[src/rtl/apb_arb_pkg.sv]
// Shared definitions for the two-requester APB arbitrating master.
// Holds the transfer FSM states and the default bus geometry.
package apb_arb_pkg;

  typedef enum logic [1:0] {
    IDLE   = 2'd0,
    SETUP  = 2'd1,
    ACCESS = 2'd2
  } apb_state_e;

  localparam int DEF_WIDTH   = 8;
  localparam int DEF_DEPTH   = 8;
  localparam int DEF_TIMEOUT = 16;

endpackage

[src/rtl/apb_arb_master_if.sv]
// APB bus bundle between the arbitrating master and its memory slave.
// PREADY/PRDATA flow slave-to-master, everything else master-to-slave.
interface apb_arb_master_if
  import apb_arb_pkg::*;
#(
  parameter int WIDTH = DEF_WIDTH,
  parameter int AW    = $clog2(DEF_DEPTH)
) ();

  logic             PSELx;
  logic             PENABLE;
  logic             PWRITE;
  logic [AW-1:0]    PADDR;
  logic [WIDTH-1:0] PWDATA;
  logic             PREADY;
  logic [WIDTH-1:0] PRDATA;

  modport master (
    output PSELx,
    output PENABLE,
    output PWRITE,
    output PADDR,
    output PWDATA,
    input  PREADY,
    input  PRDATA
  );

  modport slave (
    input  PSELx,
    input  PENABLE,
    input  PWRITE,
    input  PADDR,
    input  PWDATA,
    output PREADY,
    output PRDATA
  );

endinterface

[src/rtl/apb_rr_arbiter.sv]
// Two-way round-robin grant. The priority pointer only moves when a grant
// is actually taken, so an idle or withdrawn request never shifts fairness.
module apb_rr_arbiter (
  input  logic       PCLK,
  input  logic       PRESETn,
  input  logic [1:0] i_req,
  input  logic       i_accept,
  output logic [1:0] o_grant
);

  // Requester that wins when both are pending; 0 out of reset.
  logic r_prio;

  always_comb begin
    o_grant = 2'b00;
    case (i_req)
      2'b01:   o_grant = 2'b01;
      2'b10:   o_grant = 2'b10;
      2'b11:   o_grant = r_prio ? 2'b10 : 2'b01;
      default: o_grant = 2'b00;
    endcase
  end

  always_ff @(posedge PCLK or negedge PRESETn) begin
    if (!PRESETn) begin
      r_prio <= 1'b0;
    end else if (i_accept) begin
      r_prio <= ~o_grant[1];
    end
  end

endmodule

[src/rtl/apb_arb_master.sv]
// APB master shared by two requesters: round-robin pick in IDLE, one
// SETUP/ACCESS transfer at a time, one-cycle completion pulse per requester.
module apb_arb_master
  import apb_arb_pkg::*;
#(
  parameter int WIDTH   = DEF_WIDTH,
  parameter int DEPTH   = DEF_DEPTH,
  parameter int TIMEOUT = DEF_TIMEOUT,
  localparam int AW     = $clog2(DEPTH)
) (
  input  logic              PCLK,
  input  logic              PRESETn,

  input  logic              req0_valid,
  input  logic              req0_write,
  input  logic [AW-1:0]     req0_addr,
  input  logic [WIDTH-1:0]  req0_wdata,
  output logic              req0_ready,

  input  logic              req1_valid,
  input  logic              req1_write,
  input  logic [AW-1:0]     req1_addr,
  input  logic [WIDTH-1:0]  req1_wdata,
  output logic              req1_ready,

  output logic              resp0_valid,
  output logic [WIDTH-1:0]  resp0_rdata,
  output logic              resp0_err,

  output logic              resp1_valid,
  output logic [WIDTH-1:0]  resp1_rdata,
  output logic              resp1_err,

  apb_arb_master_if.master  apb
);

  localparam int CW = $clog2(TIMEOUT + 1);

  apb_state_e       r_state;
  apb_state_e       w_state_next;
  logic [1:0]       w_grant;
  logic             w_accept;
  logic             w_done;
  logic             w_timeout;

  logic [CW-1:0]    r_cnt;
  logic             r_id;
  logic             r_write;
  logic [AW-1:0]    r_addr;
  logic [WIDTH-1:0] r_wdata;

  logic [1:0]       r_resp_valid;
  logic [WIDTH-1:0] r_resp_rdata;
  logic             r_resp_err;

  apb_rr_arbiter u_arb (
    .PCLK     (PCLK),
    .PRESETn  (PRESETn),
    .i_req    ({req1_valid, req0_valid}),
    .i_accept (w_accept),
    .o_grant  (w_grant)
  );

  always_ff @(posedge PCLK or negedge PRESETn) begin
    if (!PRESETn) begin
      r_state <= IDLE;
    end else begin
      r_state <= w_state_next;
    end
  end

  // PRESETn gates acceptance so ready stays low while reset is asserted.
  always_comb begin
    w_state_next = r_state;
    w_accept     = 1'b0;
    w_done       = 1'b0;
    w_timeout    = 1'b0;
    case (r_state)
      IDLE: begin
        if (PRESETn && (w_grant != 2'b00)) begin
          w_accept     = 1'b1;
          w_state_next = SETUP;
        end
      end
      SETUP: begin
        w_state_next = ACCESS;
      end
      ACCESS: begin
        if (apb.PREADY) begin
          w_done       = 1'b1;
          w_state_next = IDLE;
        end else if (r_cnt == CW'(TIMEOUT - 1)) begin
          w_timeout    = 1'b1;
          w_state_next = IDLE;
        end
      end
      default: begin
        w_state_next = IDLE;
      end
    endcase
  end

  assign req0_ready = w_accept & w_grant[0];
  assign req1_ready = w_accept & w_grant[1];

  always_ff @(posedge PCLK or negedge PRESETn) begin
    if (!PRESETn) begin
      r_id    <= 1'b0;
      r_write <= 1'b0;
      r_addr  <= '0;
      r_wdata <= '0;
    end else if (w_accept) begin
      r_id    <= w_grant[1];
      r_write <= w_grant[1] ? req1_write : req0_write;
      r_addr  <= w_grant[1] ? req1_addr  : req0_addr;
      r_wdata <= w_grant[1] ? req1_wdata : req0_wdata;
    end
  end

  // Counts completed ACCESS cycles of the current transfer only.
  always_ff @(posedge PCLK or negedge PRESETn) begin
    if (!PRESETn) begin
      r_cnt <= '0;
    end else if (r_state == ACCESS) begin
      r_cnt <= r_cnt + CW'(1);
    end else begin
      r_cnt <= '0;
    end
  end

  always_ff @(posedge PCLK or negedge PRESETn) begin
    if (!PRESETn) begin
      r_resp_valid <= 2'b00;
      r_resp_rdata <= '0;
      r_resp_err   <= 1'b0;
    end else begin
      r_resp_valid <= {r_id, ~r_id} & {2{w_done | w_timeout}};
      r_resp_rdata <= (w_done && !r_write) ? apb.PRDATA : '0;
      r_resp_err   <= w_timeout;
    end
  end

  assign resp0_valid = r_resp_valid[0];
  assign resp0_rdata = r_resp_valid[0] ? r_resp_rdata : '0;
  assign resp0_err   = r_resp_valid[0] & r_resp_err;
  assign resp1_valid = r_resp_valid[1];
  assign resp1_rdata = r_resp_valid[1] ? r_resp_rdata : '0;
  assign resp1_err   = r_resp_valid[1] & r_resp_err;

  assign apb.PSELx   = (r_state != IDLE);
  assign apb.PENABLE = (r_state == ACCESS);
  assign apb.PWRITE  = r_write;
  assign apb.PADDR   = r_addr;
  assign apb.PWDATA  = r_wdata;

endmodule
[src/flat_wrapper.sv]
// flat-port wrapper written by rule: the top's interface ports become plain ports
module apb_arb_master_flat import apb_arb_pkg::*;
#(
  parameter int WIDTH   = DEF_WIDTH,
  parameter int DEPTH   = DEF_DEPTH,
  parameter int TIMEOUT = DEF_TIMEOUT,
  localparam int AW     = $clog2(DEPTH)
)
  (PCLK, PRESETn, req0_valid, req0_write, req0_addr, req0_wdata, req0_ready, req1_valid, req1_write, req1_addr, req1_wdata, req1_ready, resp0_valid, resp0_rdata, resp0_err, resp1_valid, resp1_rdata, resp1_err, apb_PSELx, apb_PENABLE, apb_PWRITE, apb_PADDR, apb_PWDATA, apb_PREADY, apb_PRDATA);
  apb_arb_master_if #(.WIDTH(WIDTH)) apb_i ();
  input  logic PCLK;
  input  logic PRESETn;
  input  logic req0_valid;
  input  logic req0_write;
  input  logic [AW-1:0] req0_addr;
  input  logic [WIDTH-1:0] req0_wdata;
  output logic req0_ready;
  input  logic req1_valid;
  input  logic req1_write;
  input  logic [AW-1:0] req1_addr;
  input  logic [WIDTH-1:0] req1_wdata;
  output logic req1_ready;
  output logic resp0_valid;
  output logic [WIDTH-1:0] resp0_rdata;
  output logic resp0_err;
  output logic resp1_valid;
  output logic [WIDTH-1:0] resp1_rdata;
  output logic resp1_err;
  output wire logic [$bits(apb_i.PSELx)-1:0] apb_PSELx;
  output wire logic [$bits(apb_i.PENABLE)-1:0] apb_PENABLE;
  output wire logic [$bits(apb_i.PWRITE)-1:0] apb_PWRITE;
  output wire logic [$bits(apb_i.PADDR)-1:0] apb_PADDR;
  output wire logic [$bits(apb_i.PWDATA)-1:0] apb_PWDATA;
  input wire logic [$bits(apb_i.PREADY)-1:0] apb_PREADY;
  input wire logic [$bits(apb_i.PRDATA)-1:0] apb_PRDATA;
  assign apb_PSELx = apb_i.PSELx;
  assign apb_PENABLE = apb_i.PENABLE;
  assign apb_PWRITE = apb_i.PWRITE;
  assign apb_PADDR = apb_i.PADDR;
  assign apb_PWDATA = apb_i.PWDATA;
  assign apb_i.PREADY = apb_PREADY;
  assign apb_i.PRDATA = apb_PRDATA;
  apb_arb_master #(.WIDTH(WIDTH), .DEPTH(DEPTH), .TIMEOUT(TIMEOUT)) u_core (.PCLK(PCLK), .PRESETn(PRESETn), .req0_valid(req0_valid), .req0_write(req0_write), .req0_addr(req0_addr), .req0_wdata(req0_wdata), .req0_ready(req0_ready), .req1_valid(req1_valid), .req1_write(req1_write), .req1_addr(req1_addr), .req1_wdata(req1_wdata), .req1_ready(req1_ready), .resp0_valid(resp0_valid), .resp0_rdata(resp0_rdata), .resp0_err(resp0_err), .resp1_valid(resp1_valid), .resp1_rdata(resp1_rdata), .resp1_err(resp1_err), .apb(apb_i));
endmodule
[config.mk]
export PLATFORM = ihp-sg13g2
export DESIGN_NAME = apb_arb_master_flat
export DESIGN_NICKNAME = d
export VERILOG_FILES = /design/src/rtl/apb_arb_pkg.sv /design/src/rtl/apb_arb_master_if.sv /design/src/rtl/apb_rr_arbiter.sv /design/src/rtl/apb_arb_master.sv /design/src/flat_wrapper.sv
export SDC_FILE = /design/constraint.sdc
export NUM_CORES = 1
export LEC_CHECK = 0
export BUFFER_PORTS_ARGS = -buffer_cell sg13g2_buf_4
export CAP_MARGIN = 30
export CORE_UTILIZATION = 43
export CTS_CLUSTER_DIAMETER = 40
export DETAILED_ROUTE_END_ITERATION = 8
export GPL_TIMING_DRIVEN = 0
export HOLD_SLACK_MARGIN = 0.15
export PLACE_DENSITY = 0.77
export SLEW_MARGIN = 30
export SYNTH_ARGS = -nofsm -noshare
export SYNTH_HDL_FRONTEND = slang
export SYNTH_HIERARCHICAL = 1
export SYNTH_SLANG_ARGS = --single-unit
[constraint.sdc]
create_clock -name PCLK -period 1.8 [get_ports PCLK]
set_input_delay 0.54 -clock PCLK [delete_from_list [all_inputs] [get_ports PCLK]]
set_output_delay 0.54 -clock PCLK [all_outputs]
set_load 0.05 [all_outputs]
==> results.json, run 1 <==
{
  "die_footprint_um2": 12900,
  "ctsHtreeMaxLevel": 3,
  "setup.worst_path.end_class": "output port",
  "instances_no_fill": 243,
  "first_global_vias": 1475,
  "worst_ep_required_time_ns": 1.26,
  "tritoncts_clock_tree": "done",
  "family_of_cells_with_the_greatest_summed_delay_on_the_critical_path": "simple AND/OR/NAND/NOR gates",
  "wl_metal3_um": 2990,
  "end_of_the_worst_hold_path": "u_core/r_resp_err",
  "layout.nets": 282,
  "cts_sinks": 32,
  "fin_skew_ns": 0.00234,
  "worstPathCellList": "buf_16, nand2b_1, and2_2, nor2_2, nor3_2, buf_8, and2_2, buf_8",
  "max_fanout_violation_count": 0,
  "path_clk_slew_ns": 0.03,
  "power.density_cell_area_nw_per_um2": 611,
  "total_power_mw": 2.60,
  "grt_pass1_wl_um": 10500,
  "cp_slowest_stage_delay_ns": 0.14,
  "antenna_cells": 0,
  "ioPinCount": 73,
  "drv.max_cap_violation_count": 0,
  "count_of_synthesis_stage_warnings_from_yosys": 5,
  "setup.worst_path.start": "req0_valid",
  "crit_path_max_fanout": 4,
  "cp.buffers_inverters": 3,
  "synth.cell_area_um2": 2660,
  "yosys_register_bits": 32,
  "layout_filler_cell_count": 253,
  "synth_area_leaders": "sg13g2_dfrbpq_1, sg13g2_mux2_1, sg13g2_and2_1",
  "cts_hold_buffers": 0,
  "achievable-frequency_ghz": 0.552,
  "placementRows": 20,
  "cts_root_buffer": "sg13g2_buf_4",
  "die_w_um": 114,
  "postRouteWirelength_um": 6610,
  "drt_first_pass_iters": 4,
  "worst_r2r_endpoint": "u_core/apb.PWDATA[0]",
  "synth.avg_cell_area_um2": 21.3,
  "hold-path-cell-count": 1,
  "layout-drive-gt1-share_pct": 39.9,
  "final_critical_path_setup_slack_ns": -0.0128,
  "pins_over_their_slew_limit": 0,
  "reg2reg_depth": 14,
  "hold_path_class": "flop to flop",
  "detail_route.vias_per_cell": 5.32,
  "final.period_utilization_pct": 101,
  "max_slew_margin_pct": 89.5,
  "pin_count_of_the_biggest_net_entering_global_routing": 9,
  "grt_overflow_total": 0,
  "finalWeightedCongestion": 0.541,
  "final.hold.worst_slack_ns": 0.311,
  "tapcell.inserted": 0,
  "place.detailed.hpwl_um": 4640,
  "violations": "setup timing",
  "global_route.usage.total_pct": 7.83,
  "run_status": "finished with violations",
  "place.port_buffers": 72,
  "drcViolationCount": 0,
  "irDropWorstVdd_uv": 8130,
  "portion_of_the_post_synthesis_area_used_by_sequential_elements_pct": 58.9,
  "route.vias.total": 1293,
  "cts_inserted_buffers": 9,
  "initial_core_util_pct": 45.0,
  "drt_first_iter_violations": 61,
  "route.layer.metal2.wl_um": 3510,
  "numPlacedInstances": 206,
  "slew_at_the_pin_with_the_worst_max_slew_slack_ns": 0.262,
  "yosysTopAreaCell": "sg13g2_dfrbpq_1",
  "synth_top_cell_area_share_pct": 58.9,
  "worst_path_max_delay_cell": "sg13g2_nor3_2",
  "synth.lib_cells_used.distinct": 20,
  "syn_nets": 162,
  "number_of_standard_cells_after_synthesis": 125,
  "p_leak_nw": 147,
  "route.detailed.wl_per_inst_um": 27.2,
  "worst_r2r_startpoint": "u_core/u_arb/r_prio",
  "final_core_utilization_pct": 71.8,
  "worstSetupPathType": "primary input to output port",
  "hold_viol_final": 0,
  "metal4_wirelength_um": 114,
  "coreArea_um2": 5910,
  "chipHeight_um": 114,
  "worst-endpoint-arrival_ns": 1.27,
  "cts_max_path_buffers": 2,
  "setup.worst_path.start_class": "primary input",
  "grt_antenna_before_repair": 0,
  "timing.reg2reg.setup_slack_ns": 0.20,
  "rsz0062_at_grt": "true",
  "ant_nets": 0,
  "layout_min_cycle_time_ns": 1.81,
  "final-setup-viol-count": 2,
  "synthToLayoutAreaGrowth_pct": 59.5,
  "clock_latency_ns": 0.21,
  "hp-start": "u_core/r_cnt[4]"
}
Yosys cell counts, drive strengths merged:
cell and number:
o21ai 2, mux2 25, buf 3, xnor2 1, or2 1, nand3 1, dfrbpq 32, and2 31
nand2b 3, nand4 1, and3 1, nand2 2, nor2 9, xor2 3, nor3 4, a21oi 2
inv 4
flip-flops by register name, summed over array words and instances (netlist names):
name	flops
u_core/r_resp_valid	2
u_core/apb.PWRITE	1
u_core/apb.PADDR	3
u_core/apb.PWDATA	8
u_core/r_cnt	5
u_core/r_id	1
u_core/r_state	2
u_core/u_arb/r_prio	1
u_core/r_resp_rdata	8
u_core/r_resp_err	1
worst max path at each step:
| stage | endpoint | slack, ns | cells past startpoint |
|---|---|---|---|
| 6_report | req0_ready | -0.01 | 8 |
| 3_3_place_gp | req1_ready | -0.32 | 9 |
| 4_1_cts | req0_ready | -0.07 | 10 |
| 3_5_place_dp | req0_ready | -0.83 | 9 |
| 5_1_grt | req0_ready | -0.07 | 8 |
| 2_1_floorplan | req0_ready | -0.12 | 7 |
per-layer routing:
metal	global-route usage [%]	share of wire [%]	up-vias
Metal1	-	-	681
Metal3	12.0	45	24
Metal4	0.413	1.7	0
Metal5	0	0	-
Metal2	19.9	53	588
worst register-to-register path, stage by stage (launching register included):
cell and delay [ns]:
sg13g2_dfrbpq_1 0.22, sg13g2_nand2b_1 0.10, sg13g2_and2_2 0.13, sg13g2_nor2_2 0.05, sg13g2_nor3_2 0.14, sg13g2_buf_1 0.10
sg13g2_buf_1 0.07, sg13g2_buf_1 0.07, sg13g2_buf_1 0.07, sg13g2_buf_1 0.07, sg13g2_buf_1 0.07, sg13g2_buf_1 0.07
sg13g2_buf_2 0.08, sg13g2_buf_8 0.08, sg13g2_mux2_1 0.16
logic make-up after synthesis:
| kind of cell | count (synthesis) | synth area share, % |
|---|---|---|
| AO/OA/AOI/OAI | 4 | 1.36 |
| AND/OR/NAND/NOR | 53 | 18.1 |
| multiplexers | 25 | 17.0 |
| XOR/XNOR | 4 | 2.18 |
| flip-flops | 32 | 58.9 |
| buffers and inverters | 7 | 2.52 |
placed cells by master, fill, tap and decap left out, drive strengths merged:
master    n
nand3     1
nor3      4
and3      1
nand2     2
dfrbpq   32
mux2     25
xor2      3
a21oi     2
inv       4
nor2      9
and2     31
xnor2     1
buf     121
nand4     1
or2       1
nand2b    3
o21ai     2
metrics by stage:
step / setup slack (ns) / instance area [um2] / TNS (ns)
after floorplan: -0.115 / 2680 / -0.231
after global placement: -0.318 / 3720 / -0.636
after detailed placement: -0.832 / 3790 / -3.90
after CTS: -0.0719 / 4330 / -0.149
after global routing: -0.0726 / 4250 / -0.240
final: -0.0128 / 4250 / -0.0205
power by group:
group	switching, mW	total [mW]	internal (mW)
Clock	0.149	0.331	0.182
Sequential	0.0860	1.32	1.24
Combinational	0.497	0.942	0.445
area by class of cell:
cell class	instances	area, um2	area share [%]
inverters	4	23.6	0.555
plain buffers	2	32.7	0.769
flip-flops and latches	32	1570	36.9
clock buffers	9	131	3.07
multi-input cells	86	1040	24.6
repair buffers	110	1450	34.2
what timing repair did:
| item | 4_1_cts | 5_1_grt |
|---|---|---|
| endpoints found under the hold margin | 0 | 0 |
| setup buffers | 38 | 3 |
| setup endpoints to repair | 8 | 9 |
| pin swaps | 2 | 2 |
| resized for setup | 19 | 7 |
Power figures use the tool's default switching activity.
==> run 2: changes to the inputs <==
--- a/config.mk
+++ b/config.mk
@@ -8,6 +8,7 @@
 export BUFFER_PORTS_ARGS = -buffer_cell sg13g2_buf_4
 export CAP_MARGIN = 30
 export CORE_UTILIZATION = 43
+export CTS_BUF_LIST = sg13g2_buf_16
 export CTS_CLUSTER_DIAMETER = 40
 export DETAILED_ROUTE_END_ITERATION = 8
 export GPL_TIMING_DRIVEN = 0
==> results.json, run 2 (same netlist as run 1, synthesis figures left out) <==
{
  "layout_filler_cell_count": 225,
  "hold_viol_final": 0,
  "worstPathCellList": "buf_16, nand2b_2, and2_2, nor2_2, nor3_2, buf_8, and2_2, buf_8",
  "drt_first_iter_violations": 66,
  "worst_ep_required_time_ns": 1.26,
  "placementRows": 20,
  "total_power_mw": 3.24,
  "run_status": "finished with violations",
  "setup-tns-final_ns": -0.0207,
  "final-setup-viol-count": 2,
  "layout-drive-gt1-share_pct": 40.1,
  "violations": "setup timing",
  "initial_core_util_pct": 45.0,
  "p_leak_nw": 141,
  "global_route.usage.total_pct": 7.98,
  "metal4_wirelength_um": 72,
  "highest_layer_used_for_signal_routing": "Metal4",
  "final.period_utilization_pct": 101,
  "final_cell_mix": "sg13g2_buf_4, sg13g2_buf_1, sg13g2_dfrbpq_1, sg13g2_and2_1, sg13g2_mux2_1",
  "hold-path-cell-count": 1,
  "cp_slowest_stage_delay_ns": 0.15,
  "cts_hold_buffers": 0,
  "rsz0062_at_grt": "true",
  "first_global_vias": 1460,
  "cts_inserted_buffers": 9,
  "ant_nets": 0,
  "drv.max_cap_violation_count": 0,
  "grt_overflow_total": 0,
  "ctsHtreeMaxLevel": 3,
  "coreArea_um2": 5910,
  "wl_metal3_um": 2880,
  "detail_route.vias_per_cell": 5.33,
  "tapcell.inserted": 0,
  "chipHeight_um": 114,
  "reg2reg_depth": 13,
  "drt_first_pass_iters": 4,
  "slew_at_the_pin_with_the_worst_max_slew_slack_ns": 0.263,
  "grt_pass1_wl_um": 10600,
  "tritoncts_clock_tree": "done",
  "cts_root_buffer": "sg13g2_buf_16",
  "setup.worst_path.start_class": "primary input",
  "achievable-frequency_ghz": 0.552,
  "layout.nets": 281,
  "worst_path_max_delay_cell": "sg13g2_nor3_2",
  "layout_min_cycle_time_ns": 1.81,
  "irDropWorstVdd_uv": 10700,
  "die_footprint_um2": 12900,
  "worstSetupPathType": "primary input to output port",
  "final_cell_area_um2": 4530,
  "worst-endpoint-arrival_ns": 1.27,
  "cts_max_path_buffers": 2,
  "pin_count_of_the_biggest_net_entering_global_routing": 9,
  "route.detailed.wl_per_inst_um": 27.2,
  "drcViolationCount": 0,
  "fin_skew_ns": 0.00163,
  "antenna_cells": 0,
  "placed_cell_area_um2": 3790,
  "finalWeightedCongestion": 0.541,
  "pins_over_their_slew_limit": 0,
  "place.detailed.hpwl_um": 4640,
  "die_w_um": 114,
  "synthToLayoutAreaGrowth_pct": 70.0,
  "hold_path_class": "flop to flop",
  "crit_path_max_fanout": 3,
  "power.density_cell_area_nw_per_um2": 715,
  "cp_num_cells": 8,
  "max_fanout_violation_count": 0,
  "family_of_cells_with_the_greatest_summed_delay_on_the_critical_path": "simple AND/OR/NAND/NOR gates",
  "cts_sinks": 32,
  "route.vias.total": 1290,
  "grt_antenna_before_repair": 0,
  "setup.worst_path.end_class": "output port",
  "cp.buffers_inverters": 3,
  "final_core_utilization_pct": 76.5,
  "path_clk_slew_ns": 0.02,
  "route.layer.metal2.wl_um": 3630,
  "postRouteWirelength_um": 6590,
  "final_common_cell": "sg13g2_buf_4",
  "clock_latency_ns": 0.16,
  "ioPinCount": 73,
  "max_slew_margin_pct": 89.5,
  "place.port_buffers": 72,
  "final_critical_path_setup_slack_ns": -0.0128
}
run 2: changes by cell type in the layout (fill, tap and decap cells not counted), sizes merged:
| cell | previous run | this run |
|---|---|---|
| buf | 121 | 120 |
run 2: timing repair:
| action | CTS | global route |
|---|---|---|
| setup buffers | 36 | 4 |
| gates resized for setup | 19 | 7 |
| gates cloned | 0 | 0 |
| pin swaps | 2 | 3 |
| endpoints found under the setup margin | 8 | 9 |
run 2: power breakdown:
| part | switching (mW) | internal, mW | total, mW |
|---|---|---|---|
| Clock | 0.241 | 0.724 | 0.964 |
| Sequential | 0.0878 | 1.24 | 1.33 |
| Combinational | 0.496 | 0.445 | 0.940 |
run 2: cell type report:
cell class / instances / area, um2 / share of cell area, %
buffer: 2 / 32.7 / 0.721
clock buffer: 9 / 408 / 9.02
inverter: 4 / 23.6 / 0.521
multi-input combinational: 86 / 1050 / 23.3
sequential: 32 / 1570 / 34.6
timing repair buffer: 109 / 1440 / 31.8
run 2: through the flow:
step	instances	hold slack, ns	setup slack (ns)
after floorplan	125	0.270	-0.115
after global placement	197	0.288	-0.318
after CTS	249	0.299	-0.0673
after global routing	242	0.321	-0.0390
after detailed placement	206	0.297	-0.832
final	242	0.307	-0.0128
run 2: worst paths after layout:
kind	slack, ns	start	endpoint
setup / recovery	-0.01	req0_valid	req0_ready
hold / removal	0.31	u_core/r_id	u_core/r_resp_valid[1]
setup reg to reg	0.22	u_core/u_arb/r_prio	u_core/apb.PWDATA[0]
hold reg to reg	0.31	u_core/r_id	u_core/r_resp_valid[1]
max in group asynchronous	0.67	PRESETn	u_core/r_cnt[3]
min in group asynchronous	0.59	PRESETn	u_core/r_resp_valid[1]
run 2: per-layer routing:
metal | track usage (%) | up-vias
Metal1 | - | 683
Metal2 | 21.4 | 592
Metal3 | 11.7 | 15
Metal4 | 0 | 0
Metal5 | 0 | -
==> run 3: changes to the inputs <==
--- a/config.mk
+++ b/config.mk
@@ -12,7 +12,7 @@
 export CTS_CLUSTER_DIAMETER = 40
 export DETAILED_ROUTE_END_ITERATION = 8
 export GPL_TIMING_DRIVEN = 0
-export HOLD_SLACK_MARGIN = 0.15
+export HOLD_SLACK_MARGIN = 0.03
 export PLACE_DENSITY = 0.77
 export SLEW_MARGIN = 30
 export SYNTH_ARGS = -nofsm -noshare
==> constraint.sdc (replaced) <==
create_clock -name PCLK -period 1.8 [get_ports PCLK]
set_input_delay 0.54 -clock PCLK [delete_from_list [all_inputs] [get_ports PCLK]]
set_output_delay 0.54 -clock PCLK [all_outputs]
set_load 0.02 [all_outputs]
==> results.json, run 3 (same netlist as run 1, synthesis figures left out) <==
{
  "run_status": "completed",
  "hold_path_class": "flop to flop",
  "placed_cell_area_um2": 3790,
  "grt_overflow_total": 0,
  "final_common_cell": "sg13g2_buf_4",
  "ioPinCount": 73,
  "total_power_mw": 3.05,
  "cts_root_buffer": "sg13g2_buf_16",
  "p_leak_nw": 141,
  "max_fanout_violation_count": 0,
  "max_slew_margin_pct": 89.5,
  "pins_over_their_slew_limit": 0,
  "layout_min_cycle_time_ns": 1.80,
  "worst_ep_required_time_ns": 1.26,
  "worstSetupPathType": "primary input to output port",
  "place.port_buffers": 72,
  "path_clk_slew_ns": 0.02,
  "final-setup-viol-count": 0,
  "irDropWorstVdd_uv": 10300,
  "setup.worst_path.start_class": "primary input",
  "achievable-frequency_ghz": 0.556,
  "final_cell_area_um2": 4530,
  "placementRows": 20,
  "rsz0062_at_grt": "true",
  "drcViolationCount": 0,
  "place_ws_ns": -0.807,
  "ant_nets": 0,
  "postRouteWirelength_um": 6590,
  "cts_sinks": 32,
  "final_critical_path_setup_slack_ns": 0.000180,
  "final_cell_mix": "sg13g2_buf_4, sg13g2_buf_1, sg13g2_dfrbpq_1, sg13g2_and2_1, sg13g2_mux2_1",
  "global_route.usage.total_pct": 7.96,
  "tapcell.inserted": 0,
  "coreArea_um2": 5910,
  "synthToLayoutAreaGrowth_pct": 70.0,
  "drv.max_cap_violation_count": 0,
  "pin_count_of_the_biggest_net_entering_global_routing": 9,
  "route.detailed.wl_per_inst_um": 27.2,
  "chipHeight_um": 114,
  "cts_inserted_buffers": 9,
  "comb_power_share_pct": 24.8,
  "hold_viol_final": 0,
  "power.share.clock_pct": 31.6,
  "drt_first_iter_violations": 62,
  "layout-drive-gt1-share_pct": 40.1,
  "finalWeightedCongestion": 0.541,
  "die_w_um": 114,
  "metal4_wirelength_um": 62,
  "die_footprint_um2": 12900,
  "route.layer.metal2.wl_um": 3640,
  "power.sequential.fraction_pct": 43.6,
  "swShare_pct": 21.1,
  "antenna_cells": 0,
  "crit_path_max_fanout": 3,
  "drt_first_pass_iters": 4,
  "power_report.internal_total_mw": 2.41,
  "fin_skew_ns": 0.00163,
  "highest_layer_used_for_signal_routing": "Metal4",
  "wl_metal3_um": 2890,
  "grt_antenna_before_repair": 0,
  "detail_route.vias_per_cell": 5.33,
  "first_global_vias": 1456,
  "grt_pass1_wl_um": 10600,
  "layout.nets": 281,
  "final.hold.worst_slack_ns": 0.307,
  "place.detailed.hpwl_um": 4640,
  "final.period_utilization_pct": 100,
  "ctsHtreeMaxLevel": 3,
  "initial_core_util_pct": 45.0,
  "worst-endpoint-arrival_ns": 1.26,
  "cts_max_path_buffers": 2,
  "clock_latency_ns": 0.16,
  "power.density_cell_area_nw_per_um2": 674,
  "tritoncts_clock_tree": "done",
  "setup.worst_path.end_class": "output port",
  "slew_at_the_pin_with_the_worst_max_slew_slack_ns": 0.263,
  "route.vias.total": 1291,
  "switching_power_uw": 645
}
[run 3: cell counts in the layout (fill, tap and decap cells not counted)]
Identical to the previous run, type by type.
[run 3: layout make-up]
cell class              instances  area [um2]
flip-flops and latches         32        1570
repair buffers                109        1440
fillers                       225        1390
multi-input cells              86        1050
clock buffers                   9         408
plain buffers                   2        32.7
inverters                       4        23.6
[run 3: worst paths after layout]
kind / startpoint / to / slack [ns] / cells after the start
max: req0_valid / req0_ready / 0.0002 / 8
min in group asynchronous: PRESETn / u_core/r_resp_valid[1] / 0.59 / 1
min: u_core/r_id / u_core/r_resp_valid[1] / 0.31 / 1
max in group asynchronous: PRESETn / u_core/r_cnt[3] / 0.67 / 3
max reg2reg: u_core/u_arb/r_prio / u_core/apb.PWDATA[0] / 0.22 / 13
min reg2reg: u_core/r_id / u_core/r_resp_valid[1] / 0.31 / 1
[run 3: worst max-delay path: stages]
cell             delay, ns
sg13g2_buf_16         0.06
sg13g2_nand2b_2       0.04
sg13g2_and2_2         0.12
sg13g2_nor2_2         0.05
sg13g2_nor3_2         0.15
sg13g2_buf_8          0.11
sg13g2_and2_2         0.11
sg13g2_buf_8          0.08
[run 3: metrics by stage]
step	TNS [ns]	utilization [%]	std cells
3_3_place_gp	-0.586	63.0	197
4_1_cts	-0.119	77.7	249
6_report	0	76.5	242
2_1_floorplan	-0.127	-	125
3_5_place_dp	-3.85	64.1	206
5_1_grt	-0.0462	76.5	242
[run 3: what timing repair did]
action                     4_1_cts  5_1_grt
setup buffers                   35        4
hold buffers                     0        0
pin swaps                        2        3
gates resized for setup         19        7
setup endpoints to repair        8        9
[run 3: layer usage]
| layer | global-route usage (%) | vias to the layer above |
|---|---|---|
| Metal1 | - | 683 |
| Metal2 | 21.3 | 595 |
| Metal3 | 11.7 | 13 |
| Metal4 | 0 | 0 |
| Metal5 | 0 | - |
[run 3: power by group through the flow]
stage	Sequential, mW	Clock [mW]	Combinational, mW
final	1.33	0.964	0.757
after global routing	1.35	1.00	0.816
after CTS	1.33	0.977	0.764
after detailed placement	1.33	0	0.655
after global placement	1.33	0	0.628
after floorplan	1.39	0	0.268
